Note: the PDK is modified. The flow below ran on IHP SG13G2 with a modified .lib file, in which the cells' delays, pin capacitances and power were randomly rescaled. The results are therefore not those of the original IHP SG13G2. The other PDK files (.lef, .gds, wire RC) are unchanged.

## config.mk

```make
export PLATFORM = ihp-sg13g2
export DESIGN_NAME = conv_tile_writeback_flat
export DESIGN_NICKNAME = d
export VERILOG_FILES = /design/src/rtl/conv_tile_writeback_pkg.sv /design/src/rtl/conv_tile_writeback_if.sv /design/src/rtl/conv_tile_addr_gen.sv /design/src/rtl/conv_tile_writeback.sv /design/src/flat_wrapper.sv
export SDC_FILE = /design/constraint.sdc
export NUM_CORES = 1
export LEC_CHECK = 0
export BUFFER_PORTS_ARGS = -buffer_cell sg13g2_buf_4
export CAP_MARGIN = 30
export CORE_ASPECT_RATIO = 1.5
export CORE_UTILIZATION = 59
export DETAILED_ROUTE_END_ITERATION = 16
export LIB_FILES = /design/modified/sg13g2_stdcell_typ_1p20V_25C.lib
export PLACE_DENSITY = 0.86
export SLEW_MARGIN = 10
export SYNTH_ARGS = -nofsm -noshare
export SYNTH_HDL_FRONTEND = slang
export SYNTH_SLANG_ARGS = --single-unit
```

## constraint.sdc

```tcl
create_clock -name clk -period 1.7 [get_ports clk]
set_input_delay 0.255 -clock clk [delete_from_list [all_inputs] [get_ports clk]]
set_output_delay 0.255 -clock clk [all_outputs]
set_load 0.005 [all_outputs]
```

## src/rtl/conv_tile_writeback_pkg.sv

```systemverilog
// Shared constants and types for the conv tile writeback stage.
// Default tile geometry and word width match the conv array configuration.
// The WB_* encodings pin down the writeback FSM state values.
package conv_tile_writeback_pkg;

  localparam int unsigned CNN_PARA_X     = 3;
  localparam int unsigned CNN_PARA_Y     = 4;
  localparam int unsigned CNN_DATA_WIDTH = 16;
  localparam int unsigned WB_ADDR_WIDTH  = 16;

  localparam logic [0:0] WB_IDLE  = 1'b0;
  localparam logic [0:0] WB_DRAIN = 1'b1;

  typedef enum logic [0:0] {
    WbIdle  = WB_IDLE,
    WbDrain = WB_DRAIN
  } wb_state_e;

endpackage

```

## src/rtl/conv_tile_writeback_if.sv

```systemverilog
// Write port into the output feature-map buffer.
//   wr_en    master -> slave  write request
//   wr_addr  master -> slave  word address
//   wr_data  master -> slave  word data
//   wr_ready slave -> master  buffer accepts; a transfer is wr_en & wr_ready
interface conv_tile_writeback_if
  import conv_tile_writeback_pkg::*;
#(
  parameter int unsigned ADDR_WIDTH = WB_ADDR_WIDTH,
  parameter int unsigned DATA_WIDTH = CNN_DATA_WIDTH
);

  logic                  wr_en;
  logic [ADDR_WIDTH-1:0] wr_addr;
  logic [DATA_WIDTH-1:0] wr_data;
  logic                  wr_ready;

  modport master (
    output wr_en,
    output wr_addr,
    output wr_data,
    input  wr_ready
  );

  modport slave (
    input  wr_en,
    input  wr_addr,
    input  wr_data,
    output wr_ready
  );

endinterface

```

## src/rtl/conv_tile_addr_gen.sv

```systemverilog
// Walks one tile in raster order (x fastest) and produces its write addresses.
//   clk, rst  clock and asynchronous active-low reset
//   load      restart at word 0 with a new base/stride (wins over advance)
//   base      address of word (0,0)
//   stride    address delta between rows
//   advance   step to the next word
//   addr      row_start + x, modulo 2^ADDR_WIDTH
//   k         linear word index y*PARA_X + x
//   last      current word is the final word of the tile
module conv_tile_addr_gen
  import conv_tile_writeback_pkg::*;
#(
  parameter int unsigned PARA_X     = CNN_PARA_X,
  parameter int unsigned PARA_Y     = CNN_PARA_Y,
  parameter int unsigned ADDR_WIDTH = WB_ADDR_WIDTH,
  parameter int unsigned K_WIDTH    = (PARA_X * PARA_Y > 1) ? $clog2(PARA_X * PARA_Y) : 1
) (
  input  logic                  clk,
  input  logic                  rst,
  input  logic                  load,
  input  logic [ADDR_WIDTH-1:0] base,
  input  logic [ADDR_WIDTH-1:0] stride,
  input  logic                  advance,
  output logic [ADDR_WIDTH-1:0] addr,
  output logic [K_WIDTH-1:0]    k,
  output logic                  last
);

  localparam int unsigned XW = (PARA_X > 1) ? $clog2(PARA_X) : 1;
  localparam int unsigned YW = (PARA_Y > 1) ? $clog2(PARA_Y) : 1;

  logic [XW-1:0]         x_q, x_d;
  logic [YW-1:0]         y_q, y_d;
  logic [ADDR_WIDTH-1:0] row_start_q, row_start_d;
  logic [ADDR_WIDTH-1:0] stride_q, stride_d;
  logic                  x_end, y_end;

  assign x_end = (x_q == XW'(PARA_X - 1));
  assign y_end = (y_q == YW'(PARA_Y - 1));

  always_comb begin
    x_d         = x_q;
    y_d         = y_q;
    row_start_d = row_start_q;
    stride_d    = stride_q;
    if (load) begin
      x_d         = '0;
      y_d         = '0;
      row_start_d = base;
      stride_d    = stride;
    end else if (advance) begin
      if (x_end) begin
        x_d = '0;
        if (y_end) begin
          y_d = '0;
        end else begin
          y_d         = y_q + YW'(1);
          // Incremental row address; wraps silently.
          row_start_d = row_start_q + stride_q;
        end
      end else begin
        x_d = x_q + XW'(1);
      end
    end
  end

  always_ff @(posedge clk or negedge rst) begin
    if (!rst) begin
      x_q         <= '0;
      y_q         <= '0;
      row_start_q <= '0;
      stride_q    <= '0;
    end else begin
      x_q         <= x_d;
      y_q         <= y_d;
      row_start_q <= row_start_d;
      stride_q    <= stride_d;
    end
  end

  assign addr = row_start_q + ADDR_WIDTH'(x_q);
  assign k    = K_WIDTH'(32'(y_q) * PARA_X + 32'(x_q));
  assign last = x_end & y_end;

endmodule

```

## src/rtl/conv_tile_writeback.sv

```systemverilog
// Captures finished conv result tiles into a two-entry FIFO and drains them
// word by word into the output feature-map buffer write port.
//   clk, rst       clock and asynchronous active-low reset
//   result_ready   level tile-valid; its rising edge captures a tile
//   result_buffer  tile words, word k at [k*DATA_WIDTH +: DATA_WIDTH]
//   tile_base      address of word (0,0), sampled at capture
//   row_stride     address delta between rows, sampled at capture
//   clr_overflow   synchronous clear of overflow
//   wr             write port (master side)
//   tile_done      pulse on the final word's transfer
//   busy           any slot occupied
//   overflow       sticky: a capture was dropped
module conv_tile_writeback
  import conv_tile_writeback_pkg::*;
#(
  parameter int unsigned PARA_X     = CNN_PARA_X,
  parameter int unsigned PARA_Y     = CNN_PARA_Y,
  parameter int unsigned DATA_WIDTH = CNN_DATA_WIDTH,
  parameter int unsigned ADDR_WIDTH = WB_ADDR_WIDTH
) (
  input  logic                                clk,
  input  logic                                rst,
  input  logic                                result_ready,
  input  logic [PARA_X*PARA_Y*DATA_WIDTH-1:0] result_buffer,
  input  logic [ADDR_WIDTH-1:0]               tile_base,
  input  logic [ADDR_WIDTH-1:0]               row_stride,
  input  logic                                clr_overflow,
  conv_tile_writeback_if.master               wr,
  output logic                                tile_done,
  output logic                                busy,
  output logic                                overflow
);

  localparam int unsigned TILE_BITS = PARA_X * PARA_Y * DATA_WIDTH;
  localparam int unsigned K_WIDTH   = (PARA_X * PARA_Y > 1) ? $clog2(PARA_X * PARA_Y) : 1;

  logic                  result_ready_q;
  logic [TILE_BITS-1:0]  slot_data_q   [2];
  logic [ADDR_WIDTH-1:0] slot_base_q   [2];
  logic [ADDR_WIDTH-1:0] slot_stride_q [2];
  logic [1:0]            full_q, full_d;
  logic                  wr_ptr_q, wr_ptr_d;
  logic                  rd_ptr_q, rd_ptr_d;
  wb_state_e             state_q, state_d;
  logic                  overflow_q, overflow_d;

  logic                  capture, accept, drop;
  logic                  draining, xfer, final_xfer;
  logic                  ag_load;
  logic [ADDR_WIDTH-1:0] ag_base, ag_stride, ag_addr;
  logic [K_WIDTH-1:0]    ag_k;
  logic                  ag_last;

  assign capture    = result_ready & ~result_ready_q;
  assign draining   = (state_q == WbDrain);
  assign xfer       = draining & wr.wr_ready;
  assign final_xfer = xfer & ag_last;
  // With both slots full the write slot is the head; it frees only on its final transfer.
  assign accept     = capture & (~full_q[wr_ptr_q] | (final_xfer & (wr_ptr_q == rd_ptr_q)));
  assign drop       = capture & ~accept;

  always_comb begin
    full_d = full_q;
    if (final_xfer) full_d[rd_ptr_q] = 1'b0;
    if (accept)     full_d[wr_ptr_q] = 1'b1;
    wr_ptr_d = accept     ? ~wr_ptr_q : wr_ptr_q;
    rd_ptr_d = final_xfer ? ~rd_ptr_q : rd_ptr_q;

    overflow_d = overflow_q;
    if (drop)              overflow_d = 1'b1;
    else if (clr_overflow) overflow_d = 1'b0;
  end

  // Next head's base/stride: bypass from the inputs when it is being captured now.
  always_comb begin
    if (accept && (wr_ptr_q == rd_ptr_d)) begin
      ag_base   = tile_base;
      ag_stride = row_stride;
    end else begin
      ag_base   = slot_base_q[rd_ptr_d];
      ag_stride = slot_stride_q[rd_ptr_d];
    end
  end

  always_comb begin
    state_d = state_q;
    ag_load = 1'b0;
    unique case (state_q)
      WbIdle: begin
        if (full_d[rd_ptr_d]) begin
          state_d = WbDrain;
          ag_load = 1'b1;
        end
      end
      WbDrain: begin
        if (final_xfer) begin
          // Back-to-back tiles: load the next head so its word 0 follows without a bubble.
          if (full_d[rd_ptr_d]) ag_load = 1'b1;
          else                  state_d = WbIdle;
        end
      end
      default: state_d = WbIdle;
    endcase
  end

  always_ff @(posedge clk or negedge rst) begin
    if (!rst) begin
      result_ready_q <= 1'b0;
      full_q         <= '0;
      wr_ptr_q       <= 1'b0;
      rd_ptr_q       <= 1'b0;
      state_q        <= WbIdle;
      overflow_q     <= 1'b0;
      for (int i = 0; i < 2; i++) begin
        slot_data_q[i]   <= '0;
        slot_base_q[i]   <= '0;
        slot_stride_q[i] <= '0;
      end
    end else begin
      result_ready_q <= result_ready;
      full_q         <= full_d;
      wr_ptr_q       <= wr_ptr_d;
      rd_ptr_q       <= rd_ptr_d;
      state_q        <= state_d;
      overflow_q     <= overflow_d;
      if (accept) begin
        slot_data_q[wr_ptr_q]   <= result_buffer;
        slot_base_q[wr_ptr_q]   <= tile_base;
        slot_stride_q[wr_ptr_q] <= row_stride;
      end
    end
  end

  conv_tile_addr_gen #(
    .PARA_X     (PARA_X),
    .PARA_Y     (PARA_Y),
    .ADDR_WIDTH (ADDR_WIDTH),
    .K_WIDTH    (K_WIDTH)
  ) u_addr_gen (
    .clk     (clk),
    .rst     (rst),
    .load    (ag_load),
    .base    (ag_base),
    .stride  (ag_stride),
    .advance (xfer),
    .addr    (ag_addr),
    .k       (ag_k),
    .last    (ag_last)
  );

  assign wr.wr_en   = draining;
  assign wr.wr_addr = draining ? ag_addr : '0;
  assign wr.wr_data = draining ? slot_data_q[rd_ptr_q][32'(ag_k) * DATA_WIDTH +: DATA_WIDTH]
                               : '0;
  assign tile_done  = final_xfer;
  assign busy       = |full_q;
  assign overflow   = overflow_q;

endmodule

```

## src/flat_wrapper.sv

```systemverilog
// flat-port wrapper written by rule: the top's interface ports become plain ports
module conv_tile_writeback_flat import conv_tile_writeback_pkg::*;
#(
  parameter int unsigned PARA_X     = CNN_PARA_X,
  parameter int unsigned PARA_Y     = CNN_PARA_Y,
  parameter int unsigned DATA_WIDTH = CNN_DATA_WIDTH,
  parameter int unsigned ADDR_WIDTH = WB_ADDR_WIDTH
)
  (clk, rst, result_ready, result_buffer, tile_base, row_stride, clr_overflow, tile_done, busy, overflow, wr_wr_en, wr_wr_addr, wr_wr_data, wr_wr_ready);
  conv_tile_writeback_if #(.ADDR_WIDTH(ADDR_WIDTH), .DATA_WIDTH(DATA_WIDTH)) wr_i ();
  input  logic clk;
  input  logic rst;
  input  logic result_ready;
  input  logic [PARA_X*PARA_Y*DATA_WIDTH-1:0] result_buffer;
  input  logic [ADDR_WIDTH-1:0] tile_base;
  input  logic [ADDR_WIDTH-1:0] row_stride;
  input  logic clr_overflow;
  output logic tile_done;
  output logic busy;
  output logic overflow;
  output wire logic [$bits(wr_i.wr_en)-1:0] wr_wr_en;
  output wire logic [$bits(wr_i.wr_addr)-1:0] wr_wr_addr;
  output wire logic [$bits(wr_i.wr_data)-1:0] wr_wr_data;
  input wire logic [$bits(wr_i.wr_ready)-1:0] wr_wr_ready;
  assign wr_wr_en = wr_i.wr_en;
  assign wr_wr_addr = wr_i.wr_addr;
  assign wr_wr_data = wr_i.wr_data;
  assign wr_i.wr_ready = wr_wr_ready;
  conv_tile_writeback #(.PARA_X(PARA_X), .PARA_Y(PARA_Y), .DATA_WIDTH(DATA_WIDTH), .ADDR_WIDTH(ADDR_WIDTH)) u_core (.clk(clk), .rst(rst), .result_ready(result_ready), .result_buffer(result_buffer), .tile_base(tile_base), .row_stride(row_stride), .clr_overflow(clr_overflow), .wr(wr_i), .tile_done(tile_done), .busy(busy), .overflow(overflow));
endmodule
```

## ihp-sg13g2_excerpts/config.mk

```make
# Excerpt of ihp-sg13g2/config.mk
# A value set with ?= is a default, which the design's own settings replace.
export DONT_USE_CELLS += \
sg13g2_lgcp_1 \
sg13g2_sighold \
sg13g2_slgcp_1 \
sg13g2_dfrbp_2
export MIN_ROUTING_LAYER    ?= Metal2
export MAX_ROUTING_LAYER    ?= Metal5
```

## ihp-sg13g2_excerpts/tech.lef

```lef
# Excerpt of ihp-sg13g2/lef/sg13g2_tech.lef
LAYER Metal1
  TYPE ROUTING ;
  DIRECTION HORIZONTAL ;
  PITCH 0.42 ;
  WIDTH 0.16 ;
END Metal1
LAYER Metal2
  TYPE ROUTING ;
  DIRECTION VERTICAL ;
  PITCH 0.48 ;
  WIDTH 0.20 ;
END Metal2
LAYER Metal3
  TYPE ROUTING ;
  DIRECTION HORIZONTAL ;
  PITCH 0.42 ;
  WIDTH 0.20 ;
END Metal3
LAYER Metal4
  TYPE ROUTING ;
  DIRECTION VERTICAL ;
  PITCH 0.48 ;
  WIDTH 0.20 ;
END Metal4
LAYER Metal5
  TYPE ROUTING ;
  DIRECTION HORIZONTAL ;
  PITCH 0.42 ;
  WIDTH 0.20 ;
END Metal5
# Excerpt of ihp-sg13g2/lef/sg13g2_stdcell.lef
SITE CoreSite
  CLASS CORE ;
  SIZE 0.48 BY 3.78 ;
END CoreSite
```

## ihp-sg13g2_excerpts/setRC.tcl

```tcl
# Excerpt of ihp-sg13g2/setRC.tcl
# kohm/um and pF/um, for estimates until the routed wires are extracted.
set_layer_rc -layer Metal2 -resistance 2.53519E-03 -capacitance 1.69121E-04
set_layer_rc -layer Metal3 -resistance 1.54329E-03 -capacitance 1.82832E-04
set_layer_rc -layer Metal4 -resistance 6.31424E-04 -capacitance 1.66454E-04
set_layer_rc -layer Metal5 -resistance 6.84051E-04 -capacitance 8.57431E-05
set_wire_rc -signal -resistance 2.07259E-03 -capacitance 1.73072E-04
set_wire_rc -clock -resistance 2.48603E-03 -capacitance 1.44812E-04
```

## ihp-sg13g2_excerpts/modified/cells.lib

```liberty
/* modified .lib (not the original values) */
/* Excerpt of the modified library that the flow read. Cells: for some kinds of gate, the type with
   the most instances after synthesis of run 1. It also covers part of the worst setup path after
   synthesis of run 1. Some of that path's arcs have their delay table, with only the index points
   near the path's slews and loads. Where several tables fit an arc's edges, the slowest sets its
   delay; tables that set no delay on this path are left out. The other tables are samples, cut to
   their first index points. Everything else is left out. */
/* /design/modified/sg13g2_stdcell_typ_1p20V_25C.lib (modified) */
library (sg13g2_stdcell_typ_1p20V_25C) {
  delay_model : table_lookup;
  capacitive_load_unit (1,pf);
  leakage_power_unit : "1pW";
  time_unit : "1ns";
  voltage_unit : "1V";
  input_threshold_pct_fall : 50;
  input_threshold_pct_rise : 50;
  nom_voltage : 1.2;
  output_threshold_pct_fall : 50;
  output_threshold_pct_rise : 50;
  slew_lower_threshold_pct_fall : 20;
  slew_lower_threshold_pct_rise : 20;
  slew_upper_threshold_pct_fall : 80;
  slew_upper_threshold_pct_rise : 80;
  power_lut_template (POWER_7x7ds1) {
    variable_1 : input_transition_time;
    variable_2 : total_output_net_capacitance;
  }
  lu_table_template (TIMING_DELAY_7x7ds1) {
    variable_1 : input_net_transition;
    variable_2 : total_output_net_capacitance;
  }
  power_lut_template (passive_POWER_7x1ds1) {
    variable_1 : input_transition_time;
  }
  cell (sg13g2_a21o_1) {
    area : 12.7008;
    pin (X) {
      direction : "output";
      function : "((A1*A2)+B1)";
      max_capacitance : 0.3;
      timing () {
        related_pin : "A2";
        timing_sense : positive_unate;
        timing_type : combinational;
        when : "!B1";
        cell_fall (TIMING_DELAY_7x7ds1) {
          index_1 ("0.0186, 0.0966");
          index_2 ("0.001, 0.0234");
          values ( \
            "0.0824535, 0.135327", \
            "0.108079, 0.161492" \
          );
        }
      }
    }
    pin (A1) {
      direction : "input";
      capacitance : 0.00394049;
    }
    pin (A2) {
      direction : "input";
      capacitance : 0.00407064;
    }
    pin (B1) {
      direction : "input";
      capacitance : 0.00381586;
    }
  }
  cell (sg13g2_a22oi_1) {
    area : 10.8486;
    cell_leakage_power : 190.245;
    pin (Y) {
      direction : "output";
      function : "!((A1*A2)+(B1*B2))";
      max_capacitance : 0.3;
    }
    pin (A1) {
      direction : "input";
      capacitance : 0.00450023;
    }
    pin (A2) {
      direction : "input";
      capacitance : 0.00448875;
    }
    pin (B1) {
      direction : "input";
      capacitance : 0.00440491;
    }
    pin (B2) {
      direction : "input";
      capacitance : 0.00437232;
    }
  }
  cell (sg13g2_and2_1) {
    area : 9.072;
    cell_leakage_power : 200.911;
    pin (X) {
      direction : "output";
      function : "(A*B)";
      max_capacitance : 0.3;
      timing () {
        related_pin : "B";
        timing_sense : positive_unate;
        timing_type : combinational;
        cell_rise (TIMING_DELAY_7x7ds1) {
          index_1 ("0.0186, 0.0966");
          index_2 ("0.001, 0.0234");
          values ( \
            "0.071573, 0.141104", \
            "0.1028, 0.173128" \
          );
        }
      }
    }
    pin (A) {
      direction : "input";
      capacitance : 0.00361044;
    }
    pin (B) {
      direction : "input";
      capacitance : 0.00360129;
    }
  }
  cell (sg13g2_buf_1) {
    area : 7.2576;
    cell_leakage_power : 154.444;
    pin (X) {
      direction : "output";
      function : "A";
      max_capacitance : 0.3;
      internal_power () {
        related_pin : "A";
        rise_power (POWER_7x7ds1) {
          index_1 ("0.0186, 0.0966, 0.174");
          index_2 ("0.001, 0.0234, 0.039");
          values ( \
            "0.00880021, 0.00943161, 0.00941539", \
            "0.0083823, 0.00889983, 0.0090181", \
            "0.0084408, 0.00882046, 0.00883373" \
          );
        }
      }
    }
    pin (A) {
      direction : "input";
      capacitance : 0.00255763;
    }
  }
  cell (sg13g2_buf_16) {
    area : 45.36;
    pin (X) {
      direction : "output";
      function : "A";
      max_capacitance : 4.8;
      timing () {
        related_pin : "A";
        timing_sense : positive_unate;
        timing_type : combinational;
        cell_rise (TIMING_DELAY_7x7ds1) {
          index_1 ("0.0186, 0.0966");
          index_2 ("0.001, 0.3744");
          values ( \
            "0.0341415, 0.0792646", \
            "0.0571021, 0.102953" \
          );
        }
      }
    }
    pin (A) {
      direction : "input";
      capacitance : 0.0192664;
    }
  }
  cell (sg13g2_dfrbpq_1) {
    area : 48.9888;
    cell_leakage_power : 505.411;
    pin (Q) {
      direction : "output";
      function : "IQ";
      max_capacitance : 0.3;
      timing () {
        related_pin : "CLK";
        timing_sense : non_unate;
        timing_type : rising_edge;
        cell_rise (TIMING_DELAY_7x7ds1) {
          index_1 ("0.0186, 0.0966, 0.174");
          index_2 ("0.001, 0.0234");
          values ( \
            "0.0875347, 0.124071", \
            "0.108574, 0.145433", \
            "0.122949, 0.15974" \
          );
        }
      }
    }
    pin (CLK) {
      direction : "input";
      capacitance : 0.00276968;
      internal_power () {
        rise_power (passive_POWER_7x1ds1) {
          index_1 ("0.0186, 0.0966, 0.174");
          values ( \
            "0.0149132, 0.0143917, 0.0144273" \
          );
        }
      }
    }
    pin (D) {
      direction : "input";
      capacitance : 0.00141962;
    }
    pin (RESET_B) {
      direction : "input";
      capacitance : 0.00508666;
    }
    ff (IQ,IQN) {
      clear : "RESET_B'";
      clocked_on : "CLK";
      next_state : "D";
    }
  }
  cell (sg13g2_inv_1) {
    area : 5.4432;
    cell_leakage_power : 90.0946;
    pin (Y) {
      direction : "output";
      function : "!(A)";
      max_capacitance : 0.3;
      timing () {
        related_pin : "A";
        timing_sense : negative_unate;
        timing_type : combinational;
        cell_rise (TIMING_DELAY_7x7ds1) {
          index_1 ("0.0186, 0.0966, 0.174");
          index_2 ("0.001, 0.0234");
          values ( \
            "0.0113106, 0.0466933", \
            "0.0219084, 0.0700585", \
            "0.0272026, 0.0885665" \
          );
        }
      }
    }
    pin (A) {
      direction : "input";
      capacitance : 0.00421515;
    }
  }
  cell (sg13g2_mux2_1) {
    area : 18.144;
    cell_leakage_power : 288.217;
    pin (X) {
      direction : "output";
      function : "(!S*A0)+(S*A1)";
      max_capacitance : 0.3;
      timing () {
        related_pin : "A0";
        timing_sense : positive_unate;
        timing_type : combinational;
        cell_rise (TIMING_DELAY_7x7ds1) {
          index_1 ("0.0186, 0.0966");
          index_2 ("0.001, 0.0234");
          values ( \
            "0.0427694, 0.0810001", \
            "0.0619949, 0.100406" \
          );
        }
      }
      internal_power () {
        related_pin : "S";
        rise_power (POWER_7x7ds1) {
          index_1 ("0.0186, 0.0966");
          index_2 ("0.001, 0.0234, 0.039");
          values ( \
            "0.0135244, 0.0140915, 0.0141325", \
            "0.0133883, 0.0139266, 0.0140136" \
          );
        }
      }
    }
    pin (A0) {
      direction : "input";
      capacitance : 0.00308641;
    }
    pin (A1) {
      direction : "input";
      capacitance : 0.00320192;
    }
    pin (S) {
      direction : "input";
      capacitance : 0.00560584;
    }
  }
  cell (sg13g2_nand2_1) {
    area : 7.2576;
    cell_leakage_power : 112.931;
    pin (Y) {
      direction : "output";
      function : "!(A*B)";
      max_capacitance : 0.3;
    }
    pin (A) {
      direction : "input";
      capacitance : 0.00354969;
    }
    pin (B) {
      direction : "input";
      capacitance : 0.00366309;
    }
  }
  cell (sg13g2_nand3_1) {
    area : 9.072;
    pin (Y) {
      direction : "output";
      function : "!(A*B*C)";
      max_capacitance : 0.3;
      timing () {
        related_pin : "B";
        timing_sense : negative_unate;
        timing_type : combinational;
        cell_fall (TIMING_DELAY_7x7ds1) {
          index_1 ("0.0186, 0.0966, 0.174");
          index_2 ("0.001, 0.0234");
          values ( \
            "0.0527817, 0.186757", \
            "0.0785079, 0.220834", \
            "0.0954725, 0.252065" \
          );
        }
      }
    }
    pin (A) {
      direction : "input";
      capacitance : 0.00354212;
    }
    pin (B) {
      direction : "input";
      capacitance : 0.00370167;
    }
    pin (C) {
      direction : "input";
      capacitance : 0.00366438;
    }
  }
  cell (sg13g2_nor2_1) {
    area : 7.2576;
    cell_leakage_power : 74.6312;
    pin (Y) {
      direction : "output";
      function : "!(A+B)";
      max_capacitance : 0.3;
    }
    pin (A) {
      direction : "input";
      capacitance : 0.00310149;
    }
    pin (B) {
      direction : "input";
      capacitance : 0.00297744;
    }
  }
  cell (sg13g2_nor3_2) {
    area : 16.3296;
    pin (Y) {
      direction : "output";
      function : "!(A+B+C)";
      max_capacitance : 0.6;
      timing () {
        related_pin : "C";
        timing_sense : negative_unate;
        timing_type : combinational;
        cell_rise (TIMING_DELAY_7x7ds1) {
          index_1 ("0.0186, 0.0966");
          index_2 ("0.001, 0.0468, 0.078");
          values ( \
            "0.0263898, 0.14451, 0.222733", \
            "0.0396306, 0.161218, 0.23985" \
          );
        }
      }
    }
    pin (A) {
      direction : "input";
      capacitance : 0.00587488;
    }
    pin (B) {
      direction : "input";
      capacitance : 0.00586684;
    }
    pin (C) {
      direction : "input";
      capacitance : 0.00568329;
    }
  }
  cell (sg13g2_o21ai_1) {
    area : 9.072;
    cell_leakage_power : 160.833;
    pin (Y) {
      direction : "output";
      function : "!((A1+A2)*B1)";
      max_capacitance : 0.3;
      timing () {
        related_pin : "A1";
        timing_sense : negative_unate;
        timing_type : combinational;
        cell_rise (TIMING_DELAY_7x7ds1) {
          index_1 ("0.0186, 0.0966");
          index_2 ("0.001, 0.0234");
          values ( \
            "0.0594889, 0.199028", \
            "0.08486, 0.227868" \
          );
        }
      }
    }
    pin (A1) {
      direction : "input";
      capacitance : 0.00468645;
    }
    pin (A2) {
      direction : "input";
      capacitance : 0.00464343;
    }
    pin (B1) {
      direction : "input";
      capacitance : 0.00446139;
    }
  }
  cell (sg13g2_or4_1) {
    area : 14.5152;
    cell_leakage_power : 174.994;
    pin (X) {
      direction : "output";
      function : "(A+B+C+D)";
      max_capacitance : 0.3;
      timing () {
        related_pin : "A";
        timing_sense : positive_unate;
        timing_type : combinational;
        cell_rise (TIMING_DELAY_7x7ds1) {
          index_1 ("0.0186, 0.0966, 0.174");
          index_2 ("0.001, 0.0234, 0.039");
          values ( \
            "0.064848, 0.131703, 0.174121", \
            "0.106205, 0.172913, 0.215345", \
            "0.134783, 0.202677, 0.244955" \
          );
        }
      }
    }
    pin (A) {
      direction : "input";
      capacitance : 0.00339008;
    }
    pin (B) {
      direction : "input";
      capacitance : 0.00327127;
    }
    pin (C) {
      direction : "input";
      capacitance : 0.00322835;
    }
    pin (D) {
      direction : "input";
      capacitance : 0.0031208;
    }
  }
  cell (sg13g2_xnor2_1) {
    area : 14.5152;
    cell_leakage_power : 130.494;
    pin (Y) {
      direction : "output";
      function : "!(A^B)";
      max_capacitance : 0.3;
      timing () {
        related_pin : "B";
        timing_sense : non_unate;
        timing_type : combinational;
        cell_rise (TIMING_DELAY_7x7ds1) {
          index_1 ("0.0966, 0.174");
          index_2 ("0.001, 0.0234");
          values ( \
            "0.0701584, 0.201087", \
            "0.086664, 0.232962" \
          );
        }
      }
    }
    pin (A) {
      direction : "input";
      capacitance : 0.0081516;
    }
    pin (B) {
      direction : "input";
      capacitance : 0.00737805;
    }
  }
}
```

# results with the modified .lib
Word level (Yosys, flattened, before mapping)
Index checks and enable logic that the tools add are counted.

word-level totals
  output and inout bits = 36
  bits in registers = 491
  word-level logic and storage cells = 116

cells by class
  shift-type cells = 1
  order comparisons = 9
  reductions and logical operators = 10
  equal/unequal tests = 5
  $mul = 1
  mux-type cells = 49
  add/sub/neg operators = 5
  bitwise logic cells = 20

operator list
  operator             number
  $mux 192             4
  $bwmux 384           1
  $mux 16              15
  $demux 192 s1        1
  $shiftx 192x9->16    1
  $bwmux 32            2
  $mux 2               9
  $add 16x16->16       1
  $add 16x2->16        1
  $demux 16 s1         1
  $mux 1               12
  $and 1x1->1          7
  $ge 2x2->1 const B   3
  $lt 1x2->1 const B   3
  $not 1->1            6
  $not 1->2            3
  $reduce_bool 2->1    3
  $add 2x1->2 const B  2
  $add 4x2->4          1
  $eq 2x2->1 const B   2
  $logic_and 1x1->1    4
  $mul 2x2->4 const B  1
  $pmux 1 s2           2
  $reduce_and 3->1     1
  11 further kinds     14

Longest topological paths before layout
Gate-level depths: netlist of run 1.

  depth after elaboration = 16
  mapped depth = 14

Hierarchy
Synthesis of run 1 repeated with hierarchy kept, for this count alone.

unflattened totals
  cell total of the unflattened synthesis = 1,975
  area, all modules = 44,540.5 um^2

modules (own cells, without submodules)
  module               seq. area each (um^2)  area an instance (um^2)  instances  cells each
  conv_tile_writeback  22,289.9               39,870.5                 1          1,649
  conv_tile_addr_gen   1,763.6                4,670.0                  1          326

Worst setup path after synthesis of run 1
OpenSTA, ideal clock, no wires.

  path type = register -> output
  from = register u_core.u_addr_gen.row_start_q[0]
  to = output port wr_wr_addr[15]
  slack = 0.080 ns
  cell stages (with the launch flop) = 13
  arrival time = 1.365 ns
  path through = dfrbpq_1 > buf_16 > nand3_1 > a21o_1 > nor3_2 > and4_2 > and3_1 > buf_2 > and4_1 > buf_2 > nand4_1 > xnor2_1 > and2_1

between the ends
  word-level cells in the longest chain between the ends = 2

RTL lines
  element                   RTL line                    RTL
  start: declaration        conv_tile_addr_gen.sv:34    logic [ADDR_WIDTH-1:0] row_start_q, row_start_d;
  start signal: assignment  conv_tile_addr_gen.sv:76    row_start_q <= row_start_d;
  $add 16x2->16             conv_tile_addr_gen.sv:81    assign addr = row_start_q + ADDR_WIDTH'(x_q);
  $mux 16                   conv_tile_writeback.sv:152  assign wr.wr_addr = draining ? ag_addr : '0;
  end: declaration          flat_wrapper.sv:22          output wire logic [$bits(wr_i.wr_addr)-1:0] wr_wr_addr;

No other way between the ends.

Worst setup path after layout of run 1
  from = register u_core.u_addr_gen.x_q[0]
  to = output port wr_wr_addr[15]

between the ends
  word-level cells in the longest chain between the ends = 2

RTL lines
  element                   RTL line                    RTL
  start: declaration        conv_tile_addr_gen.sv:32    logic [XW-1:0] x_q, x_d;
  start signal: assignment  conv_tile_addr_gen.sv:69    x_q <= '0;
  start signal: assignment  conv_tile_addr_gen.sv:74    x_q <= x_d;
  $add 16x2->16             conv_tile_addr_gen.sv:81
  $mux 16                   conv_tile_writeback.sv:152

No other way between the ends.

Use of the excerpt's cells after synthesis of run 1
instances and area
  cell                           number  total area (um^2)
  mux2_1                         524     9,507.5
  dfrbpq_1                       491     24,053.5
  buf_1                          89      645.9
  o21ai_1                        63      571.5
  nand2_1                        49      355.6
  a22oi_1                        44      477.3
  nor2_1                         43      312.1
  inv_1                          38      206.8
  nand3_1                        22      199.6
  xnor2_1                        20      290.3
  and2_1                         12      108.9
  a21o_1                         10      127.0
  or4_1                          3       43.5
  buf_16                         2       90.7
  nor3_2                         1       16.3
  types not in the excerpt (23)  281     6,227.0
  all cells                      1,692   43,233.7

Slew, load and delay along the worst setup path after synthesis of run 1
OpenSTA, ideal clock, no wires.

launch
  path type = register -> output
  launch clock arrival = 0.0000 ns

arcs
  cell      timing arc  edges       input transition (ns)  fanout  load capacitance (pF)  arc delay (ns)  arrival at the output (ns)
  dfrbpq_1  CLK->Q      rise->rise  0.0000                 1       0.0196                 0.1128          0.1128
  buf_16    A->X        rise->rise  0.0496                 8       0.0353                 0.0474          0.1602
  nand3_1   B->Y        rise->fall  0.0147                 1       0.0040                 0.0694          0.2296
  a21o_1    A2->X       fall->fall  0.0567                 3       0.0119                 0.1209          0.3505
  nor3_2    C->Y        fall->rise  0.0439                 3       0.0148                 0.0667          0.4173
  and4_2    D->X        rise->rise  0.0743                 3       0.0149                 0.2207          0.6379
  and3_1    C->X        rise->rise  0.0658                 1       0.0030                 0.1286          0.7665
  buf_2     A->X        rise->rise  0.0342                 4       0.0186                 0.0553          0.8218
  and4_1    D->X        rise->rise  0.0304                 1       0.0030                 0.1528          0.9747
  buf_2     A->X        rise->rise  0.0404                 4       0.0189                 0.0573          1.0320
  nand4_1   D->Y        rise->fall  0.0307                 1       0.0074                 0.1362          1.1682
  xnor2_1   B->Y        fall->rise  0.1224                 1       0.0037                 0.0919          1.2601
  and2_1    B->X        rise->rise  0.0718                 1       0.0050                 0.1054          1.3655

end of the path
  arrival time = 1.3655 ns
  data required time = 1.4450 ns
  slack = 0.0795 ns

# results with the modified .lib
==> flow_summary_export.csv, run 1 <==
group,metric,value,unit
setup_path,cp_data_arrival_time,1.48,ns
grt,track_usage,12.7,%
min_path,worst_hold_path_type,"input port to flip-flop",
sta,grt_setup_unrepaired,"true",
sta,max_freq,578,MHz
run,max_cap_viol_count,0,
drt,first_pass_iters,5,
synthesis,synth_seq_area_share,55.6,%
cts,cts_root_buf,"buf_16",
finish,finalNonFillerCells,2180,
synthesis,ys_dominant_reg_cell,"dfrbpq_1",
sta,tightestPinTransition,0.324,ns
synthesis,synth_top_cell_area_share,55.6,%
die,top_level_ports,265,
finish,antenna-diode-count,0,
die,taps,0,
setup_path,ff2ff_path_depth,10,
drt,detailed_route_wire_length_per_cell,42.1,um
drt,wirelength,91800,um
setup_path,worst-endpoint-required,1.44,ns
grt,remaining_global_route_overflow,0,
finish,layout.filler_cells,2741,
sta,final_setup_fails,2,
synthesis,ys_top_cells_by_count,"mux2_1 (524), dfrbpq_1 (491), mux4_1 (112)",
status,status,"finished, violations left",
finish,nets,2408,
drt,route.vias.total,16053,
power_and_ir_drop,internal_power,59.1,mW
power_and_ir_drop,comb_power_share,35.4,%
synthesis,synth_comb_area_leader,"multiplexers",
synthesis,postSynthNetCount,1921,
setup_path,path_class,"flip-flop to output pin",
min_path,whs_endpoint,"u_core.result_ready_q",
grt,antenna_violations_before_repair,0,
synthesis,synth.ff_latch_count,491,
placed_design,port_buf_inserts,264,
die,horizontal_die_dimension,256,um
power_and_ir_drop,post-layout-total-power,74.4,mW
cts,clock_path_buffers,3,
finish,drive_gt1_share,19.2,%
cts,ctsHtreeMaxLevel,4,
synthesis,syn-cell-area,43200,um^2
die,die-height,367,um
sta,fin_worst_skew,0.00549,ns
cts,path_clk_slew,0.02,ns
grt,grt_pass1_wl,136000,um
min_path,min_path_cells,1,
setup_path,worstReg2RegStart,"u_core.u_addr_gen.row_start_q[0]",
die,placeableCoreArea,72500,um^2
setup_path,cp_max_fo,3,
synthesis,syn-instance-count,1692,
setup_path,cp-end-kind,"output pin",
sta,post-route-min-period,1.73,ns
synthesis,synth_simple_gate_area_share,4.10,%
sta,slew_headroom,87.1,%
sta,postLayoutSetupSlackWorst,-0.0313,ns
status,failed_checks,"fanout limit, setup timing",
synthesis,synth_compound_gate_area_share,3.27,%
power_and_ir_drop,worst_ir_drop_vdd,35.2,mV
power_and_ir_drop,power_switching_share,20.6,%
placed_design,placed_cells_incl_taps,2078,
synthesis,yosysWarnings,1,
finish,area.growth.synth_to_final,19.4,%
sta,pins_over_their_fanout_limit,1,
setup_path,worstReg2RegEnd,"u_core.u_addr_gen.row_start_q[12]",
power_and_ir_drop,powerDensity,1440,nW/um^2
power_and_ir_drop,power.leakage,1570,nW
power_and_ir_drop,p_switching,15.3,mW
cts,clock-sinks,491,
grt,grt_pass1_vias,16868,
placed_design,detailed_place_hpwl,71100,um
synthesis,ys_types,38,
die,rows,87,
die,floorplan.initialDensity,59.7,%
drt,final_routed_drc_violation_total,0,
placed_design,gp_routability_congestion,0.559,
synthesis,synth.mux.area_fraction,31.9,%
power_and_ir_drop,power.clock.fraction,19.2,%
synthesis,yosys.area_share.xor_xnor,1.01,%
cts,cts_tree,"built",
synthesis,yosys.cell_count.top_type,"mux2_1",
drt,first_iter_violations,911,
drt,vias_per_cell,7.36,
synthesis,postSynthAreaPerCell,25.6,um^2
drt,route.antenna.remaining_nets,0,
cts,numCtsBuffers,79,
setup_path,cp_launch_type,"flip-flop",
synthesis,synth_top_cells_by_area,"dfrbpq_1 (56%), mux2_1 (22%), mux4_1 (9.9%)",
setup_path,r2r_slack,0.13,ns
grt,grt_max_degree,17,
die,die_area,93800,um^2
cts,clk-insertion-delay-late,0.19,ns
min_path,worst_hold_startpoint,"result_ready",
sta,period_share,102,%
sta,final_hold_viol_count,0,
synthesis,yosys.area.top_type,"dfrbpq_1",
power_and_ir_drop,power_frac_seq,45.4,%
sta,max_transition_viols_final,0,
==> per-stage QoR <==
step | utilization [%] | worst slack, ns | area [um^2] | hold WS (ns) | TNS [ns]
CTS | 71.2 | -0.0423 | 51600 | 0.0918 | -0.0728
global route | 71.3 | -0.134 | 51600 | 0.0867 | -0.654
detailed placement | 65.8 | 0.0677 | 47700 | 0.168 | 0
global placement | 65.8 | 0.0628 | 47700 | 0.167 | 0
finish | 71.3 | -0.0313 | 51600 | 0.124 | -0.0530
floorplan | - | 0.0795 | 43200 | 0.163 | 0
==> how the worst max path moves through the flow <==
stage	slack, ns	cells after the start	end	start
final	-0.03	10	wr_wr_addr[15]	u_core.u_addr_gen.x_q[0]
after global routing	-0.13	10	wr_wr_addr[15]	u_core.u_addr_gen.x_q[0]
after CTS	-0.04	10	wr_wr_addr[15]	u_core.u_addr_gen.x_q[0]
after detailed placement	0.07	10	wr_wr_addr[15]	u_core.u_addr_gen.x_q[1]
after global placement	0.06	10	wr_wr_addr[15]	u_core.u_addr_gen.x_q[1]
after floorplan	0.08	12	wr_wr_addr[15]	u_core.u_addr_gen.row_start_q[0]
==> layer usage <==
layer,wire [um],GRT usage (%),up-vias
Metal5,59,0,-
Metal2,49000,32.8,7823
Metal4,3430,0.479,8
Metal3,39300,19.0,521
Metal1,-,-,7701
==> critical path: stages (launching register included) <==
cell	delay [ns]
dfrbpq_2	0.10
nand3_1	0.09
a21o_1	0.12
nor3_2	0.06
and4_2	0.21
and3_1	0.15
and4_1	0.16
nand4_1	0.13
xnor2_1	0.11
and2_1	0.11
buf_4	0.05
==> registers in the layout (all words and copies together) (netlist names) <==
register / cells
u_core.slot_data_q: 384
u_core.result_ready_q: 1
u_core.overflow: 1
u_core.wr_ptr_q: 1
u_core.u_addr_gen.row_start_q: 16
u_core.slot_stride_q: 32
u_core.rd_ptr_q: 1
u_core.wr.wr_en: 1
u_core.u_addr_gen.stride_q: 16
u_core.full_q: 2
u_core.u_addr_gen.y_q: 2
u_core.u_addr_gen.x_q: 2
u_core.slot_base_q: 32
==> cell usage in the layout, fill, tap and decap left out, types with 21 or more instances in the layout <==
cell	Yosys	layout
buf_4	11	276
mux2_1	524	524
buf_16	2	81
buf_2	38	35
inv_1	38	38
nor2b_1	28	21
o21ai_1	63	63
nor2_1	43	43
mux4_1	112	112
a22oi_1	44	44
buf_1	89	242
nand3_1	22	22
nand2_1	49	47
dfrbpq_1	491	489
==> power by group through the flow <==
| stage | clock network (mW) | registers [mW] | logic (mW) |
|---|---|---|---|
| after floorplan | 0 | 32.7 | 19.5 |
| after global placement | 0 | 33.5 | 25.0 |
| after detailed placement | 0 | 33.8 | 25.5 |
| after CTS | 14.3 | 33.8 | 25.9 |
| after global routing | 14.7 | 34.2 | 27.4 |
| final | 14.3 | 33.8 | 26.3 |
==> kinds of logic (layout without fill, tap and decap cells) <==
| group | count (synthesis) | after routing |
|---|---|---|
| XOR/XNOR | 30 | 30 |
| flip-flops | 491 | 491 |
| AND/OR/NAND/NOR | 201 | 201 |
| AO/OA/AOI/OAI | 141 | 141 |
| multiplexers | 637 | 637 |
| buffers and inverters | 192 | 680 |
==> final cells by class <==
cell class | instances | area, um^2 | share of cell area (%)
multi-input combinational | 1009 | 17500 | 33.8
clock buffer | 81 | 3670 | 7.12
clock inverter | 1 | 10.9 | 0.0211
inverter | 39 | 214 | 0.415
sequential | 491 | 24100 | 46.6
timing repair buffer | 559 | 6220 | 12.1
==> timing repair <==
| item | in CTS | in global routing |
|---|---|---|
| setup buffers | 21 | 5 |
| pin swaps | 7 | 8 |
| hold buffers | 0 | 0 |
| gates resized for setup | 7 | 18 |
| setup endpoints to repair | 19 | 22 |
Power figures use the tool's default switching activity.
==> run 2: changes to the inputs <==
- TNS_END_PERCENT: not set -> 1
# results with the modified .lib
==> run 2 against run 1 <==
The flow still finishes with violations (fanout limit, setup timing); clock power about the same; register-to-register slack got worse by 0.06 ns; flip-flop and latch count unchanged; sequential power about the same; global-route usage about the same; critical path depth unchanged; non-clock buffer count decreased by 1; routed wire length about the same; fmax increased by 0.43%; combinational power about the same; worst hold slack about the same; largest cell class unchanged.
==> flow_summary_export.csv, run 2 (same netlist as run 1, synthesis figures left out) <==
group,metric,value,unit
setup_path,path_class,"flip-flop to output pin",
power_and_ir_drop,power_switching_share,20.6,%
power_and_ir_drop,worst_ir_drop_vdd,35.1,mV
cts,ctsHtreeMaxLevel,4,
sta,postLayoutSetupSlackWorst,-0.0239,ns
status,failed_checks,"fanout limit, setup timing",
cts,clock-sinks,491,
drt,route.vias.total,15975,
cts,clock_path_buffers,3,
min_path,worst_hold_startpoint,"result_ready",
power_and_ir_drop,power_frac_seq,45.5,%
grt,grt_pass1_vias,16862,
sta,pins_over_their_fanout_limit,1,
min_path,min_path_cells,1,
cts,numCtsBuffers,79,
finish,layout.filler_cells,2746,
die,rows,87,
die,placeableCoreArea,72500,um^2
die,floorplan.initialDensity,59.7,%
drt,metal3_length,39300,um
drt,wirelength,91800,um
finish,drive_gt1_share,19.0,%
sta,slew_headroom,87.1,%
status,status,"finished, violations left",
setup_path,cp_data_arrival_time,1.47,ns
setup_path,cp-end-kind,"output pin",
setup_path,cp_launch_type,"flip-flop",
grt,grt_pass1_wl,135000,um
placed_design,detailed_place_hpwl,71100,um
sta,max_freq,580,MHz
placed_design,gp_routability_congestion,0.559,
finish,post-route-cell-area,51600,um^2
power_and_ir_drop,p_switching,15.3,mW
die,taps,0,
grt,remaining_global_route_overflow,0,
drt,wl_metal4,3610,um
power_and_ir_drop,internal_power,59.0,mW
finish,area.growth.synth_to_final,19.4,%
sta,fin_worst_skew,0.00633,ns
placed_design,placedInstanceArea,47700,um^2
drt,route.layer.metal2.wl,48900,um
finish,utilization,71.2,%
placed_design,placed_cells_incl_taps,2078,
drt,detailed_route_wire_length_per_cell,42.1,um
power_and_ir_drop,power.leakage,1570,nW
sta,period_share,101,%
finish,biggest_registers_after_layout,"u_core.slot_data_q x384, u_core.slot_base_q x32, u_core.slot_stride_q x32",
setup_path,worst-endpoint-required,1.44,ns
power_and_ir_drop,comb_power_share,35.3,%
sta,max_transition_viols_final,0,
finish,layout.cells.most_common_list,"mux2_1 (524), dfrbpq_1 (489), buf_4 (277)",
die,die_area,93800,um^2
die,horizontal_die_dimension,256,um
sta,post-route-min-period,1.72,ns
finish,finalNonFillerCells,2179,
run,max_cap_viol_count,0,
sta,tightestPinTransition,0.324,ns
drt,final_routed_drc_violation_total,0,
grt,track_usage,12.7,%
cts,path_clk_slew,0.01,ns
finish,mostFrequentLayoutCell,"mux2_1",
finish,largest_register_ff_count,384,
grt,antenna_violations_before_repair,0,
finish,antenna-diode-count,0,
setup_path,r2r_slack,0.07,ns
min_path,whs_endpoint,"u_core.result_ready_q",
cts,cts_tree,"built",
placed_design,port_buf_inserts,264,
setup_path,ff2ff_path_depth,10,
die,die-height,367,um
min_path,worst_hold_path_type,"input port to flip-flop",
sta,worst_hold_slack,0.124,ns
sta,grt_setup_unrepaired,"true",
setup_path,cp_max_fo,3,
cts,clk-insertion-delay-late,0.19,ns
drt,route.antenna.remaining_nets,0,
power_and_ir_drop,powerDensity,1440,nW/um^2
drt,first_iter_violations,903,
finish,nets,2407,
setup_path,worstReg2RegStart,"u_core.u_addr_gen.row_start_q[0]",
drt,first_pass_iters,5,
grt,grt_max_degree,17,
cts,cts_root_buf,"buf_16",
sta,final_setup_fails,2,
setup_path,worstReg2RegEnd,"u_core.u_addr_gen.row_start_q[15]",
die,top_level_ports,265,
power_and_ir_drop,power.clock.fraction,19.2,%
drt,vias_per_cell,7.33,
finish,register_with_the_most_flip_flops,"u_core.slot_data_q",
sta,final_hold_viol_count,0,
## run 2: cell count changes in the layout (fill, tap and decap cells not counted)
cell / before / now
nor2_2: 0 / 1
buf_4: 276 / 277
nor2b_2: 7 / 6
nor2b_1: 21 / 22
nor2_1: 43 / 42
buf_1: 242 / 245
buf_2: 35 / 30
## run 2: worst max-delay path: stages (launching register included)
cell	delay [ns]
dfrbpq_2	0.10
nand3_1	0.09
a21o_1	0.12
nor3_2	0.06
and4_2	0.21
and3_1	0.15
and4_1	0.16
nand4_1	0.13
xnor2_1	0.11
and2_1	0.11
buf_4	0.05
## run 2: metrics by stage
stage               TNS (ns)  total power [mW]  setup WS, ns
floorplan                  0              52.2        0.0795
global placement           0              58.5        0.0628
detailed placement         0              59.3        0.0677
CTS                  -0.0728              74.0       -0.0423
global route          -0.779              76.2        -0.135
finish               -0.0352              74.3       -0.0239
## run 2: how the worst max path moves through the flow
stage	startpoint	to	slack [ns]	cells after the start
floorplan	u_core.u_addr_gen.row_start_q[0]	wr_wr_addr[15]	0.08	12
global placement	u_core.u_addr_gen.x_q[1]	wr_wr_addr[15]	0.06	10
detailed placement	u_core.u_addr_gen.x_q[1]	wr_wr_addr[15]	0.07	10
CTS	u_core.u_addr_gen.x_q[0]	wr_wr_addr[15]	-0.04	10
global route	u_core.u_addr_gen.x_q[0]	wr_wr_addr[15]	-0.13	10
finish	u_core.u_addr_gen.x_q[0]	wr_wr_addr[15]	-0.02	10
## run 2: cell type report
type / instances / area (um^2) / share of cell area, %
Clock inverter: 1 / 10.9 / 0.0211
Sequential cell: 491 / 24100 / 46.6
Clock buffer: 81 / 3670 / 7.12
Timing Repair Buffer: 558 / 6210 / 12.0
Multi-Input combinational cell: 1009 / 17500 / 33.8
Inverter: 39 / 214 / 0.415
## run 2: routing by layer
layer / vias to the layer above / GRT usage, % / share of wire, %
Metal2: 7774 / 32.8 / 53
Metal1: 7696 / - / -
Metal4: 6 / 0.479 / 3.9
Metal5: - / 0 / 0.0065
Metal3: 499 / 19.0 / 43
## run 2: timing repair
action / in CTS / in global routing
resized for setup: 7 / 17
hold buffers: 0 / 0
pin swaps: 7 / 8
setup endpoints to repair: 19 / 22
setup buffers: 20 / 2
## run 2: power by group through the flow
stage	clock network (mW)	registers (mW)	logic [mW]
after floorplan	0	32.7	19.5
after global placement	0	33.5	25.0
after detailed placement	0	33.8	25.5
after CTS	14.3	33.8	25.9
after global routing	14.7	34.2	27.3
final	14.3	33.8	26.2
==> run 3: changes to the inputs <==
- CELL_PAD_IN_SITES_DETAIL_PLACEMENT: not set -> 1
- CELL_PAD_IN_SITES_GLOBAL_PLACEMENT: not set -> 1
- CORE_UTILIZATION: 59 -> 50
- PLACE_DENSITY: 0.86 -> 0.85
- SYNTH_HIERARCHICAL: not set -> 1
# results with the modified .lib
==> run 3 against run 2 <==
The flow still finishes with violations (fanout limit, setup timing); flip-flop and latch count stayed put; first-iteration DRC count grew 39%; global-route usage up 0.065 points; non-clock buffer count rose by 92; register-to-register slack got worse by 0.06 ns; core utilization down 11 points; synthesized cell count up 17%; synthesized area grew 3.0%; setup slack got worse by 0.19 ns; highest routed layer unchanged.
==> flow_summary_export.csv, run 3 <==
group,metric,value,unit
sta,period_share,112,%
setup_path,cp_launch_type,"flip-flop",
drt,wirelength,110000,um
die,die-height,401,um
setup_path,ff2ff_path_depth,12,
sta,pins_over_their_fanout_limit,1,
setup_path,cp_peak_stage_delay,0.17,ns
setup_path,worstReg2RegEnd,"u_core/u_addr_gen/row_start_q[13]",
cts,clock_path_buffers,3,
placed_design,port_buf_inserts,264,
min_path,worst_hold_path_type,"input port to flip-flop",
setup_path,cp_data_arrival_time,1.65,ns
die,die_area,112000,um^2
grt,grt_pass1_wl,162000,um
synthesis,ys_top_cells_by_count,"dfrbpq_1 (491), mux2_1 (410), o21ai_1 (183)",
sta,grt_setup_unrepaired,"true",
sta,fin_worst_skew,0.00785,ns
die,placeableCoreArea,88300,um^2
finish,register_with_the_most_flip_flops,"u_core/slot_data_q",
finish,biggest_registers_after_layout,"u_core/slot_data_q x384, u_core/slot_base_q x32, u_core/slot_stride_q x32",
synthesis,synth_top_cells_by_area,"dfrbpq_1 (54%), mux2_1 (17%), mux2_2 (6.3%)",
synthesis,syn-cell-area,44500,um^2
min_path,worst_hold_startpoint,"result_ready",
die,rows,96,
grt,track_usage,12.8,%
synthesis,yosysWarnings,5,
run,max_cap_viol_count,0,
drt,first_iter_violations,1257,
die,horizontal_die_dimension,279,um
drt,route.antenna.remaining_nets,0,
synthesis,synth_top_cell_area_share,54.0,%
setup_path,cell_by_cell_listing_of_the_critical_path,"and3_1 -> o21ai_1 -> nor2_2 -> buf_1 -> and3_2 -> and3_2 -> nand3_1 -> nor2_2 -> and4_1 -> buf_2 -> xor2_1 -> and2_1 -> buf_4",
cts,clock-sinks,491,
synthesis,postSynthAreaPerCell,22.6,um^2
synthesis,ys_types,37,
die,floorplan.initialDensity,50.4,%
synthesis,synth.ff_latch_count,491,
setup_path,cp_max_fo,4,
grt,antenna_violations_before_repair,0,
placed_design,gp_routability_congestion,0.565,
status,failed_checks,"fanout limit, setup timing",
min_path,min_path_cells,1,
synthesis,postSynthNetCount,2204,
setup_path,cp-end-kind,"output pin",
sta,timing.setup.tns,-1.47,ns
drt,vias_per_cell,7.25,
drt,route.vias.total,18521,
finish,largest_register_ff_count,384,
synthesis,yosys.area.top_type,"dfrbpq_1",
setup_path,path_class,"flip-flop to output pin",
grt,grt_pass1_vias,19401,
cts,cts_root_buf,"buf_16",
drt,final_routed_drc_violation_total,0,
sta,tightestPinTransition,0.295,ns
finish,area.growth.synth_to_final,18.8,%
synthesis,synth_seq_area_share,54.0,%
sta,max_transition_viols_final,0,
synthesis,syn-instance-count,1975,
cts,clk-insertion-delay-late,0.19,ns
finish,antenna-diode-count,0,
setup_path,worstReg2RegStart,"u_core/u_addr_gen/row_start_q[4]",
die,taps,0,
finish,nets,2783,
finish,drive_gt1_share,23.8,%
finish,layout.cells.most_common_list,"dfrbpq_1 (486), mux2_1 (410), buf_1 (288)",
cts,ctsHtreeMaxLevel,4,
sta,post-route-min-period,1.91,ns
setup_path,r2r_slack,0.01,ns
cts,path_clk_slew,0.01,ns
placed_design,detailed_place_hpwl,81800,um
setup_path,timing.critical_path.slowest_stage_cell,"and4_1",
synthesis,ys_dominant_reg_cell,"dfrbpq_1",
sta,postLayoutSetupSlackWorst,-0.209,ns
status,status,"finished, violations left",
cts,numCtsBuffers,79,
drt,detailed_route_wire_length_per_cell,43.1,um
synthesis,yosys.cell_count.top_type,"dfrbpq_1",
finish,layout.filler_cells,5002,
drt,first_pass_iters,4,
grt,grt_max_degree,17,
sta,final_hold_viol_count,0,
setup_path,worst-endpoint-required,1.44,ns
cts,cts_tree,"built",
min_path,whs_endpoint,"u_core/result_ready_q",
sta,slew_headroom,88.2,%
die,top_level_ports,265,
finish,mostFrequentLayoutCell,"dfrbpq_1",
grt,remaining_global_route_overflow,0,
sta,final_setup_fails,16,
sta,max_freq,524,MHz
run 3: changes by cell type in the layout (fill, tap and decap cells not counted), moves of 44 or more:
cell,previous run,this run
mux4_1,112,14
o21ai_1,63,183
mux2_2,1,141
nand3_1,22,66
mux2_1,524,410
nand2b_1,5,155
run 3: how the worst max path moves through the flow:
stage,startpoint,to,cells past startpoint
final,u_core/u_addr_gen/x_q[0],wr_wr_addr[14],13
after global routing,u_core/u_addr_gen/row_start_q[0],wr_wr_addr[5],25
after CTS,u_core/u_addr_gen/x_q[0],wr_wr_addr[14],12
after detailed placement,u_core/u_addr_gen/row_start_q[0],wr_wr_addr[15],12
after global placement,u_core/u_addr_gen/row_start_q[0],wr_wr_addr[15],12
after floorplan,u_core/u_addr_gen/row_start_q[0],wr_wr_addr[15],12
run 3: area by class of cell:
class | instances | area, um^2 | area share (%)
Timing Repair Buffer | 650 | 7100 | 13.4
Clock inverter | 1 | 10.9 | 0.0206
Multi-Input combinational cell | 1312 | 18000 | 33.9
Sequential cell | 491 | 24100 | 45.5
Clock buffer | 81 | 3670 | 6.94
Inverter | 20 | 112 | 0.213
run 3: worst max-delay path: cells and delay by family, from the launching register on:
kind | cells | cell delay (ns)
compound gates | 1 | 0.11
buf+inv | 3 | 0.17
flops | 1 | 0.11
simple gates | 8 | 0.98
xor+xnor | 1 | 0.11
run 3: through the flow:
step                worst slack (ns)  cell area [um^2]  utilization (%)  hold slack, ns  cells
CTS                           -0.104             52900             59.9          0.0910   2554
detailed placement            0.0276             48700             55.2           0.168   2428
global placement              0.0121             48700             55.2           0.167   2428
floorplan                    0.00599             44600                -           0.161   1975
global route                  -0.313             52900             59.9          0.0846   2555
finish                        -0.209             52900             59.9           0.133   2555
run 3: logic make-up after synthesis:
group | share of synthesized area [%]
AOI/OAI and AO/OA | 6.47
xor gates and xnor gates | 1.47
buffers and inverters | 5.77
DFF | 54.0
muxes | 24.2
and+or+nand+nor | 8.07
run 3: per-layer routing:
layer   global-route usage [%]  share of wire, %  wire (um)  vias up
Metal1                       -                 -          -     8608
Metal5                       0             0.037         41        -
Metal4                   0.891               4.6       5100        7
Metal3                    18.3                41      45200      622
Metal2                    33.4                54      59900     9284
run 3: timing repair:
item | CTS | global route
hold buffers | 0 | 0
pin swaps | 37 | 10
endpoints found under the hold margin | 0 | 0
endpoints found under the setup margin | 21 | 31
resized for setup | 41 | 13
setup buffers | 45 | 4
Power of run 3 is not shown: default switching activity piles up to over one toggle a cycle in this logic, so the estimate is an artifact.
